**config.mk**
```make
export PLATFORM = ihp-sg13g2
export DESIGN_NAME = note_sequencer
export DESIGN_NICKNAME = d
export VERILOG_FILES = /design/src/rtl/note_sequencer.sv
export SDC_FILE = /design/constraint.sdc
export NUM_CORES = 1
export LEC_CHECK = 0
export ABC_AREA = 1
export BUFFER_PORTS_ARGS = -buffer_cell sg13g2_buf_4
export CORE_MARGIN = 22
export CORE_UTILIZATION = 54
export CTS_CLUSTER_SIZE = 6
export DETAILED_ROUTE_END_ITERATION = 12
export HOLD_SLACK_MARGIN = 0.05
export PLACE_DENSITY = 0.77
export SLEW_MARGIN = 20
export SYNTH_ARGS = -nofsm -noshare
export SYNTH_HDL_FRONTEND = slang
export SYNTH_SLANG_ARGS = --single-unit
```
**constraint.sdc**
```tcl
create_clock -name clk -period 2.75 [get_ports clk]
set_input_delay 0.4125 -clock clk [delete_from_list [all_inputs] [get_ports clk]]
set_output_delay 0.4125 -clock clk [all_outputs]
set_load 0.005 [all_outputs]
```
**src/rtl/note_sequencer.sv**
```systemverilog
// note_sequencer: writable note sheet played back on a tempo tick.
// Define SEQ_PAUSE_EN to add the pause input (freezes PLAY/GAP timing).
module note_sequencer #(
  parameter int unsigned CLK_HZ    = 50000000,
  parameter int unsigned TICK_HZ   = 1000,
  parameter int unsigned DEPTH     = 32,
  parameter int unsigned NOTE_W    = 3,
  parameter int unsigned DUR_W     = 8,
  parameter int unsigned GAP_TICKS = 20,
  parameter int unsigned REST_CODE = 7,
  localparam int unsigned ADDR_W   = $clog2(DEPTH)
) (
  input  logic              clk,
  input  logic              rst_n,
  input  logic              start,
  input  logic              stop,
  input  logic              loop,
`ifdef SEQ_PAUSE_EN
  input  logic              pause,
`endif
  input  logic [ADDR_W:0]   song_len,
  input  logic              wr_en,
  input  logic [ADDR_W-1:0] wr_addr,
  input  logic [NOTE_W-1:0] wr_note,
  input  logic [DUR_W-1:0]  wr_dur,
  output logic [NOTE_W-1:0] note,
  output logic              note_valid,
  output logic              busy,
  output logic              done,
  output logic [ADDR_W-1:0] index
);

  localparam int unsigned DIV    = CLK_HZ / TICK_HZ;
  localparam int unsigned PRE_W  = (DIV > 1) ? $clog2(DIV) : 1;
  localparam int unsigned GAP_W  = (GAP_TICKS > 0) ? $clog2(GAP_TICKS + 1) : 1;
  localparam int unsigned TICK_W = (DUR_W > GAP_W) ? DUR_W : GAP_W;

  localparam logic [PRE_W-1:0]  PRE_MAX  = PRE_W'(DIV - 1);
  localparam logic [PRE_W-1:0]  PRE_ONE  = PRE_W'(1);
  localparam logic [TICK_W-1:0] TICK_ONE = TICK_W'(1);
  localparam logic [TICK_W-1:0] GAP_LD   = TICK_W'(GAP_TICKS);
  localparam logic [ADDR_W:0]   LEN_ONE  = (ADDR_W + 1)'(1);
  localparam logic [ADDR_W-1:0] IDX_ONE  = ADDR_W'(1);
  localparam logic [NOTE_W-1:0] REST     = NOTE_W'(REST_CODE);

  localparam logic [2:0] S_IDLE  = 3'd0;
  localparam logic [2:0] S_FETCH = 3'd1;
  localparam logic [2:0] S_PLAY  = 3'd2;
  localparam logic [2:0] S_GAP   = 3'd3;
  localparam logic [2:0] S_DONE  = 3'd4;

  logic [2:0]              state_q, state_d;
  logic [ADDR_W-1:0]       index_q, index_d;
  logic [ADDR_W:0]         len_q, len_d;
  logic [NOTE_W-1:0]       note_q, note_d;
  logic [PRE_W-1:0]        pre_q, pre_d;
  logic [TICK_W-1:0]       tick_q, tick_d;
  logic [NOTE_W+DUR_W-1:0] mem_q [DEPTH];
  logic [NOTE_W+DUR_W-1:0] rd_q;
  logic [NOTE_W-1:0]       rd_note;
  logic [DUR_W-1:0]        rd_dur;
  logic                    hold;
  logic                    adv;
  logic                    idx_last;
  logic                    idx_ge;
  logic                    sounding;

`ifdef SEQ_PAUSE_EN
  assign hold = pause;
`else
  assign hold = 1'b0;
`endif

  assign rd_note  = rd_q[NOTE_W+DUR_W-1:DUR_W];
  assign rd_dur   = rd_q[DUR_W-1:0];
  assign idx_last = ({1'b0, index_q} == (len_q - LEN_ONE));
  assign idx_ge   = ({1'b0, index_q} >= len_q);

  // Sheet storage; the read follows the next index so FETCH sees it.
  always_ff @(posedge clk) begin
    if (wr_en) begin
      mem_q[wr_addr] <= {wr_note, wr_dur};
    end
    rd_q <= mem_q[index_d];
  end

  // Playback FSM with prescaler and remaining-tick counter.
  always_comb begin
    state_d = state_q;
    index_d = index_q;
    len_d   = len_q;
    note_d  = note_q;
    pre_d   = pre_q;
    tick_d  = tick_q;
    adv     = 1'b0;
    case (state_q)
      S_IDLE: begin
        if (start && !stop) begin
          len_d   = song_len;
          index_d = '0;
          state_d = S_FETCH;
        end
      end
      S_FETCH: begin
        if (idx_ge || (rd_dur == '0)) begin
          state_d = S_DONE;
        end else begin
          note_d  = rd_note;
          tick_d  = TICK_W'(rd_dur);
          pre_d   = '0;
          state_d = S_PLAY;
        end
      end
      S_PLAY, S_GAP: begin
        if (!hold) begin
          if (pre_q == PRE_MAX) begin
            pre_d = '0;
            if (tick_q == TICK_ONE) begin
              if ((state_q == S_PLAY) && (GAP_TICKS > 0)) begin
                tick_d  = GAP_LD;
                state_d = S_GAP;
              end else begin
                adv = 1'b1;
              end
            end else begin
              tick_d = tick_q - TICK_ONE;
            end
          end else begin
            pre_d = pre_q + PRE_ONE;
          end
        end
      end
      S_DONE: begin
        state_d = S_IDLE;
      end
      default: begin
        state_d = S_IDLE;
      end
    endcase
    if (adv) begin
      if (idx_last) begin
        if (loop) begin
          index_d = '0;
          state_d = S_FETCH;
        end else begin
          state_d = S_DONE;
        end
      end else begin
        index_d = index_q + IDX_ONE;
        state_d = S_FETCH;
      end
    end
    if (stop && (state_q != S_IDLE)) begin
      state_d = S_IDLE;
      index_d = '0;
      pre_d   = '0;
      tick_d  = '0;
    end
  end

  // State registers.
  always_ff @(posedge clk or negedge rst_n) begin
    if (!rst_n) begin
      state_q <= S_IDLE;
      index_q <= '0;
      len_q   <= '0;
      note_q  <= REST;
      pre_q   <= '0;
      tick_q  <= '0;
    end else begin
      state_q <= state_d;
      index_q <= index_d;
      len_q   <= len_d;
      note_q  <= note_d;
      pre_q   <= pre_d;
      tick_q  <= tick_d;
    end
  end

  assign sounding   = (state_q == S_PLAY) && !hold;
  assign note       = sounding ? note_q : REST;
  assign note_valid = sounding;
  assign busy       = (state_q != S_IDLE);
  assign done       = (state_q == S_DONE);
  assign index      = index_q;

endmodule
```
### Word level (Yosys, flattened, before mapping)

Memories as Yosys holds them, arrays and structs flattened. A register that Yosys moved wholly into a read port is not among the register bits.
Index checks and enable logic that the tools add are counted.

* bits in registers: 41
* bits in writable memories: 352
* memory bits (read-only): 0
* bits in latches: 0
* memories: 1

* equal/unequal tests: 14
* div/mod/pow operators: 0
* $lt $le $gt $ge: 1
* shift operators: 0
* bitwise logic cells: 1
* reduce and logical (&&, ||, !) cells: 14
* multipliers: 0
* multiplexer cells: 33
* add/subtract/negate cells: 4

Memory list
* mem_q: words 32, width 11, read ports 1, clocked after memory_dff 1, wr ports 1, line 58 `logic [NOTE_W+DUR_W-1:0] mem_q [DEPTH];`

Operators with widths (number)
* 16-bit two-way mux: 3
* 8-bit two-way mux: 5
* 16-bit case mux with 2 select lines: 1
* 3-bit two-way mux: 10
* 5-bit two-way mux: 6
* 4-bit inequality test, second input constant: 5
* 16-bit by 1-bit adder with 16-bit output, second input constant: 1
* 16-bit == test, second input constant: 1
* 8-bit case mux with 2 select lines: 1
* 3-bit case mux with 3 select lines: 1
* 8-bit by 1-bit == test with 1-bit output, second input constant: 1
* 8-bit logical NOT: 1
* 4-bit AND reduction: 2
* 8-bit by 1-bit subtractor with 8-bit output, second input constant: 1
* 3-bit by 2-bit == test with 1-bit output, second input constant: 2
* 5-bit by 6-bit == test with 1-bit output: 1
* 5-bit by 6-bit greater-or-equal comparator with 1-bit output: 1
* 1-bit two-way mux: 6
* 3-bit inequality test, second input constant: 2
* 2-bit AND reduction: 3
* 3-bit nonzero test: 2
* 6-bit by 1-bit subtractor with 6-bit output, second input constant: 1
* 5-bit by 1-bit adder with 5-bit output, second input constant: 1
* 3-bit by 1-bit == test with 1-bit output, second input constant: 1
* 7 further kinds: 8

### Longest topological paths before layout

Gate-level depths: netlist of the first run.

* depth in word-level cells: 8
* mapped depth: 25
* mapped depth without buffers: 21

### Least setup slack after synthesis of the first run

Ideal clock, no wire load.

* kind: register to register
* start: register len_q[1]
* end: register rd_q[2] (read register of mem_q)
* setup time: 116 ps
* buffers on the path: 6
* cell stages (with the launch flop): 25
* arrival time: 1675 ps
* setup slack: 958 ps
* data required time: 2634 ps
* cells stage by stage: dfrbpq_1 buf_4 nor2_1 nand2_1 xnor2_1 nand2_1 nor2b_2 nand3_1 buf_1 and2_2 nor2_2 nor2_2 buf_8 nand2_2 buf_8 inv_8 buf_16 buf_16 nand2b_2 nand3_1 nand3_1 nand3_1 nand2_1 nand2_1 nand2_2

* word-level cells in the longest chain between the ends: 5

Ends and longest elaborated chain
* from (decl): line 54 `logic [ADDR_W:0] len_q, len_d;`
* from (signal assigned): line 173 `len_q <= len_d;`
* 6-bit by 1-bit subtractor with 6-bit output: line 76 `assign idx_last = ({1'b0, index_q} == (len_q - LEN_ONE));`
* 5-bit by 6-bit == test with 1-bit output: line 76
* 5-bit two-way mux: line 141 `if (idx_last) begin`
* 5-bit two-way mux: line 140 `if (adv) begin`
* 5-bit two-way mux: line 153 `if (stop && (state_q != S_IDLE)) begin`
* to (decl): line 59 `logic [NOTE_W+DUR_W-1:0] rd_q;`

No other way between the ends.
A chain may end at the register's enable or synchronous reset.

### Worst setup path after layout of the first run

* start: register pre_q[12]
* end: register rd_q[4] (read register of mem_q)

* word-level cells in the longest chain between the ends: 5

Ends and longest elaborated chain
* from (decl): line 56 `logic [PRE_W-1:0] pre_q, pre_d;`
* from (signal assigned): line 175 `pre_q <= pre_d;`
* 16-bit == test: line 116 `if (pre_q == PRE_MAX) begin`
* 1-bit two-way mux: line 116
* 1-bit two-way mux: line 96 `case (state_q)`
* 5-bit two-way mux: line 140
* 5-bit two-way mux: line 153

No other way between the ends.

==> results of run 1 <==
-- worst max path at each step --
stage	start	endpoint	slack [ns]
final	pre_q[12]$_DFFE_PN0P_	rd_q[4]$_DFF_P_	0.18
after global routing	pre_q[1]$_DFFE_PN0P_	rd_q[4]$_DFF_P_	-0.006
after CTS	pre_q[1]$_DFFE_PN0P_	rd_q[4]$_DFF_P_	0.08
after detailed placement	pre_q[1]$_DFFE_PN0P_	rd_q[4]$_DFF_P_	-0.08
after global placement	pre_q[14]$_DFFE_PN0P_	rd_q[4]$_DFF_P_	-0.05
after floorplan	len_q[1]$_DFFE_PN0P_	rd_q[2]$_DFF_P_	0.96
-- area by class of cell --
| type | count | area (um^2) |
|---|---|---|
| Fill cell | 3369 | 23300 |
| Sequential cell | 404 | 19800 |
| Multi-Input combinational cell | 1700 | 14900 |
| Clock buffer | 97 | 4380 |
| Timing Repair Buffer | 360 | 3190 |
| Tie cell | 363 | 2630 |
| Inverter | 111 | 642 |
| Clock inverter | 1 | 10.9 |
-- kinds of logic (layout without fill, tap and decap cells) --
family                    Yosys count  in the layout
other                               1            363
DFF                               404            404
xor gates and xnor gates            7              7
and+or+nand+nor                  1270           1270
buffers and inverters             320            569
muxes                               2              2
AOI/OAI and AO/OA                 421            421
-- what timing repair did --
item,4_1_cts,5_1_grt
setup endpoints to repair,5,11
hold buffers,0,0
resized for setup,1,13
setup buffers,0,13
pin swaps,0,9
-- routing by layer --
layer | GRT usage (%) | wire, um | vias up
Metal3 | 17.9 | 36100 | 685
Metal5 | 0.0507 | 138 | -
Metal2 | 27.5 | 41600 | 8615
Metal4 | 0.672 | 4560 | 8
Metal1 | - | - | 9167
-- layout by cell type (no fill, tap or decap) --
cell and instances:
nand3_1 342, nor2b_1 5, nor3_1 26, a221oi_1 2, nand4_1 9, nor2_2 13, buf_4 42, buf_1 257
inv_1 98, buf_8 12, inv_2 11, a21o_1 2, buf_16 96, nand3b_1 63, xnor2_1 5, inv_4 2
nor4_1 4, xor2_1 2, nor2_1 37, nand2_2 14, buf_2 50, and2_2 1, dfrbpq_1 404, and2_1 1
nor3_2 3, a21oi_1 30, o21ai_1 380, tiehi 363, nand2b_2 16, nor2b_2 1, inv_8 1, nand2_1 527
a22oi_1 4, mux2_1 2, a21oi_2 3, nand2b_1 208
-- power groups by stage --
stage	Combinational (mW)	Sequential (mW)	Clock, mW
after CTS	2.02	9.81	7.19
after global routing	2.29	9.88	7.42
after detailed placement	1.98	9.85	0
after global placement	1.89	9.82	0
after floorplan	1.55	9.68	0
final	2.05	9.81	7.18
-- state kept, by name, summed over array words and instances (netlist names) --
name     cells
mem_q      352
note_q       3
index        5
len_q        6
state_q      3
pre_q       16
rd_q        11
tick_q       8
-- metrics by stage --
step                instance area (um^2)  setup WS, ns  setup TNS (ns)  utilization, %  instances
floorplan                          40400         0.958               0               -       2787
global placement                   41000       -0.0474         -0.0878            59.6       2925
detailed placement                 41000       -0.0822          -0.185            59.6       2925
CTS                                45400        0.0806               0            65.9       3023
global route                       45600      -0.00596         -0.0100            66.2       3036
finish                             45600         0.180               0            66.2       3036
-- critical path: stages, from the launching register on --
cell	delay [ns]
dfrbpq_1	0.20
nor4_1	0.27
nand4_1	0.25
nor3_2	0.18
and2_2	0.16
nor2_2	0.05
nor2_2	0.15
nand2_2	0.15
inv_8	0.07
buf_1	0.17
buf_2	0.16
nand3_1	0.11
nand3_1	0.08
nand3_1	0.17
nand2_1	0.14
nand2_2	0.10
nand2_2	0.04
==> key figures, run 1 <==
Power
  – Clock power frac: 37.7%
  – Total Power: 19.0 mW
  – Switching Fraction: 19.4%
  – Pwr per Cell Area: 418 mW/mm^2
  – Cell-internal power: 15.4 mW
  – Flop pwr share: 51.5%
  – VDD IR max: around 15 mV
  – Net switching power: around 3.7 mW
  – Leakage power: 1750 nW
  – Gate power share: 10.8%

Yosys
  – Ys flop type: dfrbpq_1
  – Mux share of post-synthesis cell area: 0.0960%
  – Post-synth cell types: 36
  – Largest family of logic cells by synthesized area: simple AND/OR/NAND/NOR gates
  – YS warnings: 1
  – Most common cell in the netlist: nand2_1
  – Post-synthesis xor/xnor area fraction: less than 1%
  – Yosys top cell area share: around 52%
  – Largest area contributor in the netlist: dfrbpq_1
  – Synth area leaders: dfrbpq_1, nand2_1, o21ai_1
  – Post-Synthesis Cells: 2425
  – Synthesized area per cell: roughly 16 um^2
  – Compound-gate portion of the synthesized area: 10.2%
  – Yosys reg bits: a little over 400
  – Simple-gate share of the synthesized area: 28.9%
  – Synth Cell Area: 0.0378 mm^2
  – Post-synth top cells: nand2_1, dfrbpq_1, o21ai_1
  – Post-synthesis sequential area ratio: 52.4%

Clocking
  – CTS sink count: 404
  – CTS tree: done
  – CTS H-tree depth: 4
  – CTS Buffer Depth: 3
  – CTS clk-pin slew, worst paths: 0.02 ns
  – Clock Latency Late Sink: 0.41 ns
  – Root buffer cell: buf_8
  – Cts bufs inserted: between 80 and 90

Global routing
  – Vias in the first global route: between 15000 and 20000
  – Gr usage total: 11.3%
  – Gr ovfl total: 0
  – Largest net degree at the start of global routing: 17
  – Initial antenna violation count: 0
  – Global-route wire length before repair: 126000 um

STA
  – Hold Vio Cnt, Final: 0
  – Hold WS: 0.183 ns
  – Crit share post-route: approximately 93%
  – Slew Viols, Final: 0
  – Endpoints failing setup: 0
  – Max frequency: 0.389 GHz
  – Fin crit period: 2.57 ns
  – Worst slew pin tran: 0.634 ns
  – Max-fanout violation count: 1
  – Slew margin rel.: 74.7%
  – Setup Skew: between 0.009 and 0.01 ns

Detailed routing
  – Drc violations: 0
  – Starting DRT DRC Count: 1053
  – Drt pass-1 iters: 5
  – Routed Antenna Nets: 0
  – Via density: 6.09
  – Via count: 18500
  – Routed WL: 82400 um
  – WL per Instance: 27.1 um

Min path
  – Worst Hold Depth: 3
  – Hold wc startpoint: song_len[3]
  – Hold Crit Class: input pin to flop
  – Hold Path Sink: len_q[3]$_DFFE_PN0P_

Outcome
  – Outcome: finished with violations
  – Failing checks: max-fanout violations

Floorplan
  – Full die area: 0.0952 mm^2
  – I/O pin cnt: 39
  – Tapcells inserted: 0
  – CORE AREA: 0.0689 mm^2
  – Die width: 309 um
  – Initial Utilization: between 50% and 60%
  – Vert. Die Dim: 309 um
  – Rows: 69

Worst setup path
  – Critical path class: flop to flop
  – Crit path DAT: 2.86 ns
  – Crit-path max FO: 7
  – R2R cell count: 16
  – CP startpoint kind: flop
  – FF-to-FF End: rd_q[4]$_DFF_P_
  – CP endpoint kind: flop
  – Worst endpoint required time: 3.04 ns
  – FF-to-FF setup slack: 0.18 ns
  – FF-to-FF Start: pre_q[12]$_DFFE_PN0P_

Cells and area
  – Diode count: 0
  – Synth-to-layout area growth: 20.6%
  – Final net count: 3053
  – Share of cells above drive strength 1: 8.73%

Placement
  – RD Place Congestion: 0.505
  – Post-detail-place hpwl: 61200 um
  – Buffers on Ports: 38

Run
  – Max Cap Viol: 0
(Power assumes the default switching activity.)
==> run 2: changes to the inputs <==
- CORE_MARGIN: 22 -> 20
- RECOVER_POWER: unset -> 25
==> run 2 against run 1 <==
  * The flow still finishes with violations (max-fanout violations)
  * Critical path depth increased by 4
  * First-iteration DRC count increased by 21%
  * Register-to-register slack about the same
  * Wire length decreased by 0.68%
  * Power about the same
  * Hold slack improved by 0.0041 ns
  * Via count increased by 0.73%
  * Non-clock buffer count decreased by 3
  * Setup slack improved by 0.015 ns
  * Fmax increased by 0.58%
  * Sequential share of layout area increased by 0.13 points
  * Highest routed layer unchanged
==> key figures, run 2 (synthesis results as in run 1) <==
STA
  – Crit share post-route: 92.9% (-0.54 points)
  – Max frequency: 0.391 GHz (+0.58%)
  – Worst slew pin tran: 0.635 ns (+0.00113 ns)
  – TNS Setup: 0 ns (unchanged)
  – Hold WS: 0.187 ns (+0.00406 ns)
  – Endpoints failing setup: 0 (unchanged)
  – Min setup slack post-route: 0.195 ns (+0.0148 ns)
  – Setup Skew: 0.00848 ns (-0.00144 ns)
  – Hold Vio Cnt, Final: 0 (unchanged)
  – Slew margin rel.: 74.7% (about the same)
  – Fin crit period: 2.56 ns (-0.0148 ns)
  – Slew Viols, Final: 0 (unchanged)
  – Max-fanout violation count: 1 (unchanged)

Cells and area
  – Largest registers: mem_q x352, pre_q x16, rd_q x11
  – Utilization after layout: 66.0% (-0.19 points)
  – Share of cells above drive strength 1: 7.91% (-0.82 points)
  – Largest register FFs: 352 (unchanged)
  – Largest register by flop count: mem_q
  – Final net count: 3050 (-0.098%)
  – Synth-to-layout area growth: 20.2%
  – Final Instance Count excl. Fillers: 3033 (-0.099%)
  – Most frequent cells in the layout: nand2_1, dfrbpq_1, o21ai_1, tiehi, nand3_1
  – Most common cell after layout, fill and taps aside: nand2_1
  – Diode count: 0 (unchanged)

Power
  – Pwr per Cell Area: 420 mW/mm^2 (+0.33%)
  – VDD IR max: 20.5 mV (+41%)
  – Leakage power: 1760 nW (+0.53%)

Global routing
  – Gr usage total: 11.3% (+0.020 points)
  – Global-route wire length before repair: 125000 um (-0.82%)
  – Largest net degree at the start of global routing: 17 (unchanged)
  – Initial antenna violation count: 0 (unchanged)
  – Vias in the first global route: 18000 (-1.1%)
  – Gr ovfl total: 0 (unchanged)

Clocking
  – CTS sink count: 404 (unchanged)
  – Post-cts hold buffer count: 0 (unchanged)
  – CTS clk-pin slew, worst paths: 0.02 ns (about the same)
  – CTS tree: done
  – Clock Latency Late Sink: 0.41 ns (about the same)
  – Cts bufs inserted: 85 (unchanged)
  – CTS Buffer Depth: 3 (unchanged)
  – CTS H-tree depth: 4 (unchanged)
  – Root buffer cell: buf_8

Worst setup path
  – Worst Setup SP: len_q[1]$_DFFE_PN0P_
  – Crit path DAT: 2.84 ns (-0.02 ns)
  – Critical path class: flop to flop
  – Worst endpoint required time: 3.03 ns (about the same)
  – CP startpoint kind: flop
  – CP endpoint kind: flop
  – Crit-path max FO: 8 (+1)
  – FF-to-FF Start: len_q[1]$_DFFE_PN0P_

Floorplan
  – Rows: 69 (unchanged)
  – Full die area: 0.0927 mm^2 (-2.6%)
  – Initial Utilization: 54.9% (unchanged)
  – Vert. Die Dim: 305 um (-1.3%)
  – Die width: 305 um (-1.3%)
  – I/O pin cnt: 39 (unchanged)
  – Tapcells inserted: 0 (unchanged)
  – CORE AREA: 0.0689 mm^2 (unchanged)

Outcome
  – Failing checks: max-fanout violations
  – Outcome: finished with violations

Detailed routing
  – Routed WL: 81800 um (-0.68%)
  – Via density: 6.14 (+0.82%)
  – Drc violations: 0 (unchanged)
  – WL per Instance: 27.0 um (-0.59%)
  – Metal3 routed WL: 34800 um (-3.6%)
  – Via count: 18600 (+0.73%)
  – Drt pass-1 iters: 5 (unchanged)
  – Metal2 wire length: 42000 um (+0.94%)
  – Routed Antenna Nets: 0 (unchanged)
  – Starting DRT DRC Count: 1272 (+21%)
  – Metal4 WL post-DR: 4990 um (+9.2%)

Min path
  – Hold wc startpoint: song_len[2]
  – Hold Crit Class: input pin to flop

Placement
  – Post-detail-place hpwl: 60800 um (-0.68%)
  – Buffers on Ports: 38 (unchanged)
  – RD Place Congestion: 0.516 (+2.3%)
  – Placed cell count: 2928 (+0.10%)
  – Worst slack at placement: 0.236 ns (+0.318 ns)

Run
  – Max Cap Viol: 0 (unchanged)
## run 2: changes by cell type in the layout (fill, tap and decap cells not counted), sizes merged
cell / before / now
dlygate4sd2: 0 / 1
buf: 457 / 453
## run 2: repair_timing
item | 4_1_cts | 5_1_grt
resized for setup | 0 | 8
setup endpoints to repair | 0 | 11
setup buffers | 0 | 7
## run 2: where the power goes
group / total, mW / internal, mW / switching, mW
registers: 9.82 / 9.41 / 0.408
logic: 2.05 / 0.861 / 1.19
clock network: 7.19 / 5.08 / 2.10
## run 2: final cells by class
class | instances | area (um^2)
flip-flops and latches | 404 | 19800
inverters | 111 | 642
clock buffers | 97 | 4380
tie cells | 363 | 2630
clock inverters | 1 | 10.9
repair buffers | 357 | 3060
fillers | 3352 | 23400
multi-input cells | 1700 | 14900
## run 2: metal layers
metal   global-route usage (%)  part of all wire [%]
Metal2                    28.5                    51
Metal3                    17.4                    43
Metal5                       0                 0.068
Metal4                   0.445                   6.1
## run 2: worst max-delay path, cell delays in order, from the launching register on
cell and delay, ns:
dfrbpq_1 0.24, nor2_1 0.14, nand2_1 0.10, xnor2_1 0.11
nand2_1 0.09, nor2b_2 0.06, nand4_1 0.17, nand2_2 0.08
nand3_1 0.12, nand2_2 0.13, nand2_2 0.15, buf_8 0.13
buf_2 0.13, buf_1 0.16, nand2b_1 0.06, nand3_1 0.16
nand3_1 0.09, nand3_1 0.10, nand2_1 0.07, nand2_1 0.08
nand2_1 0.05
## run 2: metrics by stage
stage / instance area, um^2 / total power [mW]
floorplan: 40400 / 11.2
global placement: 41000 / 11.7
detailed placement: 41000 / 11.8
CTS: 45400 / 19.0
global route: 45400 / 19.6
finish: 45400 / 19.1
## run 2: final timing paths
path	slack (ns)	endpoint	cells past startpoint
hold reg to reg	0.29	mem_q[11][10]$_DFFE_PP_	2
setup reg to reg	0.19	rd_q[0]$_DFF_P_	20
max in group asynchronous	1.92	note_q[0]$_DFFE_PN1P_	3
hold / removal	0.19	len_q[2]$_DFFE_PN0P_	3
min in group asynchronous	0.23	state_q[1]$_DFFE_PN0P_	1
setup / recovery	0.19	rd_q[0]$_DFF_P_	20
==> run 3: changes to the inputs <==
- MAX_ROUTING_LAYER: unset -> Metal4
==> run 3 against run 2 <==
  * The flow still finishes with violations (max-fanout violations)
  * Power is essentially flat
  * First-iteration DRC count is 1.6% lower
  * Count of clock-buffer cells in the layout is the same
  * Cell count is essentially flat
  * Combinational power is essentially flat
  * Register-to-register slack about the same
  * Core utilization about the same
  * Setup slack gained 0.010 ns
  * Critical path type unchanged
  * Highest routed layer is now Metal4
==> key figures, run 3 (synthesis results as in run 1) <==
Run
  – Max Cap Viol: 0 (unchanged)

Outcome
  – Failing checks: max-fanout violations
  – Outcome: finished with violations

Cells and area
  – Finished layout cell area: 0.0454 mm^2 (about the same)
  – Final net count: 3052 (+0.066%)
  – Share of cells above drive strength 1: 7.94% (+0.028 points)
  – Largest registers: mem_q x352, pre_q x16, rd_q x11
  – Most common cell after layout, fill and taps aside: nand2_1
  – Most frequent cells in the layout: nand2_1, dfrbpq_1, o21ai_1, tiehi, nand3_1
  – Largest register by flop count: mem_q
  – Largest register FFs: 352 (unchanged)
  – Diode count: 0 (unchanged)
  – Final Instance Count excl. Fillers: 3035 (+0.066%)
  – Synth-to-layout area growth: 20.3% (about the same)
  – Fill cell count: 3350 (-0.060%)

Power
  – Leakage power: 1760 nW (about the same)
  – VDD IR max: 11.0 mV (-46%)
  – Pwr per Cell Area: 419 mW/mm^2 (about the same)
  – Total Power: 19.1 mW (about the same)

STA
  – Fin crit period: 2.55 ns (-0.0100 ns)
  – Slew margin rel.: 75.7% (+1.0 points)
  – Crit share post-route: 92.5% (-0.37 points)
  – Hold Vio Cnt, Final: 0 (unchanged)
  – Slew Viols, Final: 0 (unchanged)
  – Max-fanout violation count: 1 (unchanged)
  – Hold WS: 0.186 ns (-0.00105 ns)
  – Endpoints failing setup: 0 (unchanged)
  – Setup Skew: 0.0105 ns (+0.00206 ns)
  – Max frequency: 0.393 GHz (+0.39%)
  – Worst slew pin tran: 0.610 ns (-0.0250 ns)

Placement
  – Post-detail-place hpwl: 60800 um (unchanged)
  – Buffers on Ports: 38 (unchanged)
  – RD Place Congestion: 0.644 (+25%)
  – Placed cell count: 2928 (unchanged)
  – Post-DP Area: 0.0410 mm^2 (unchanged)

Worst setup path
  – Crit-path max FO: 8 (unchanged)
  – Worst endpoint required time: 3.03 ns (about the same)
  – CP startpoint kind: flop
  – FF-to-FF setup slack: 0.20 ns (about the same)
  – R2R cell count: 20 (unchanged)
  – CP endpoint kind: flop
  – Crit path DAT: 2.83 ns (about the same)
  – Critical path class: flop to flop
  – FF-to-FF End: rd_q[0]$_DFF_P_
  – FF-to-FF Start: len_q[1]$_DFFE_PN0P_
  – Worst Setup SP: len_q[1]$_DFFE_PN0P_

Detailed routing
  – Metal2 wire length: 42400 um (+0.98%)
  – Routed Antenna Nets: 0 (unchanged)
  – Via density: 6.10 (-0.56%)
  – Metal3 routed WL: 35000 um (+0.53%)
  – WL per Instance: 27.0 um (about the same)
  – Starting DRT DRC Count: 1252 (-1.6%)
  – Routed WL: 81800 um (about the same)
  – Metal4 WL post-DR: 4470 um (-10%)
  – Drc violations: 0 (unchanged)
  – Drt pass-1 iters: 5 (unchanged)
  – Via count: 18500 (-0.49%)

Global routing
  – Initial antenna violation count: 0 (unchanged)
  – Vias in the first global route: 18100 (+0.85%)
  – Global-route wire length before repair: 126000 um (+0.36%)
  – Largest net degree at the start of global routing: 17 (unchanged)
  – Gr usage total: 15.6% (+4.3 points)
  – Gr ovfl total: 0 (unchanged)

Clocking
  – Cts bufs inserted: 85 (unchanged)
  – CTS sink count: 404 (unchanged)
  – CTS tree: done
  – CTS clk-pin slew, worst paths: 0.02 ns (about the same)
  – Root buffer cell: buf_8
  – CTS H-tree depth: 4 (unchanged)
  – CTS Buffer Depth: 3 (unchanged)
  – Post-cts hold buffer count: 0 (unchanged)
  – Clock Latency Late Sink: 0.41 ns (about the same)

Floorplan
  – Die width: 305 um (unchanged)
  – I/O pin cnt: 39 (unchanged)
  – CORE AREA: 0.0689 mm^2 (unchanged)
  – Initial Utilization: 54.9% (unchanged)
  – Full die area: 0.0927 mm^2 (unchanged)
  – Tapcells inserted: 0 (unchanged)
  – Vert. Die Dim: 305 um (unchanged)
  – Rows: 69 (unchanged)

Min path
  – Worst Hold Depth: 3 (unchanged)
  – Hold Path Sink: len_q[4]$_DFFE_PN0P_
  – Hold wc startpoint: song_len[4]
  – Hold Crit Class: input pin to flop
## run 3: worst max-delay path, cell delays in order, from the launching register on
cell	delay (ns)
dfrbpq_1	0.24
nor2_1	0.14
nand2_1	0.10
xnor2_1	0.11
nand2_1	0.09
nor2b_2	0.06
nand4_1	0.16
nand2_2	0.08
nand3_1	0.12
nand2_2	0.13
nand2_2	0.14
buf_8	0.13
buf_2	0.13
buf_1	0.15
nand2b_1	0.06
nand3_1	0.16
nand3_1	0.09
nand3_1	0.10
nand2_1	0.06
nand2_1	0.09
nand2_1	0.05
## run 3: how the worst max path moves through the flow
stage	cells past startpoint	slack, ns	end
2_1_floorplan	24	0.96	rd_q[2]$_DFF_P_
3_3_place_gp	17	0.34	rd_q[2]$_DFF_P_
3_5_place_dp	20	0.24	rd_q[9]$_DFF_P_
4_1_cts	20	0.18	rd_q[10]$_DFF_P_
5_1_grt	20	-0.02	rd_q[4]$_DFF_P_
6_report	20	0.20	rd_q[0]$_DFF_P_
## run 3: cell type report
class	instances	area [um^2]	area share, %
repair buffers	359	3080	6.78
clock inverters	1	10.9	0.0240
inverters	111	642	1.41
tie cells	363	2630	5.80
flip-flops and latches	404	19800	43.6
clock buffers	97	4380	9.63
multi-input cells	1700	14900	32.8
## run 3: power breakdown
group	internal [mW]	total (mW)	switching [mW]
sequential	9.41	9.82	0.405
combinational	0.861	2.05	1.19
clock	5.08	7.19	2.11
## run 3: metal layers
metal / global-route usage, % / share of wire, % / vias to the layer above
Metal1: - / - / 9181
Metal2: 28.6 / 52 / 8668
Metal3: 17.4 / 43 / 668
Metal4: 0.445 / 5.5 / 0
Metal5: - / 0 / -
## run 3: through the flow
step,utilization (%),setup WS [ns],setup TNS (ns)
2_1_floorplan,-,0.958,0
3_3_place_gp,59.5,0.338,0
3_5_place_dp,59.5,0.236,0
4_1_cts,65.9,0.179,0
5_1_grt,66.0,-0.0199,-0.0701
6_report,66.0,0.205,0
## run 3: timing repair
action	in CTS	in global routing
gates resized for setup	0	9
setup buffers	0	9
endpoints found under the setup margin	0	11
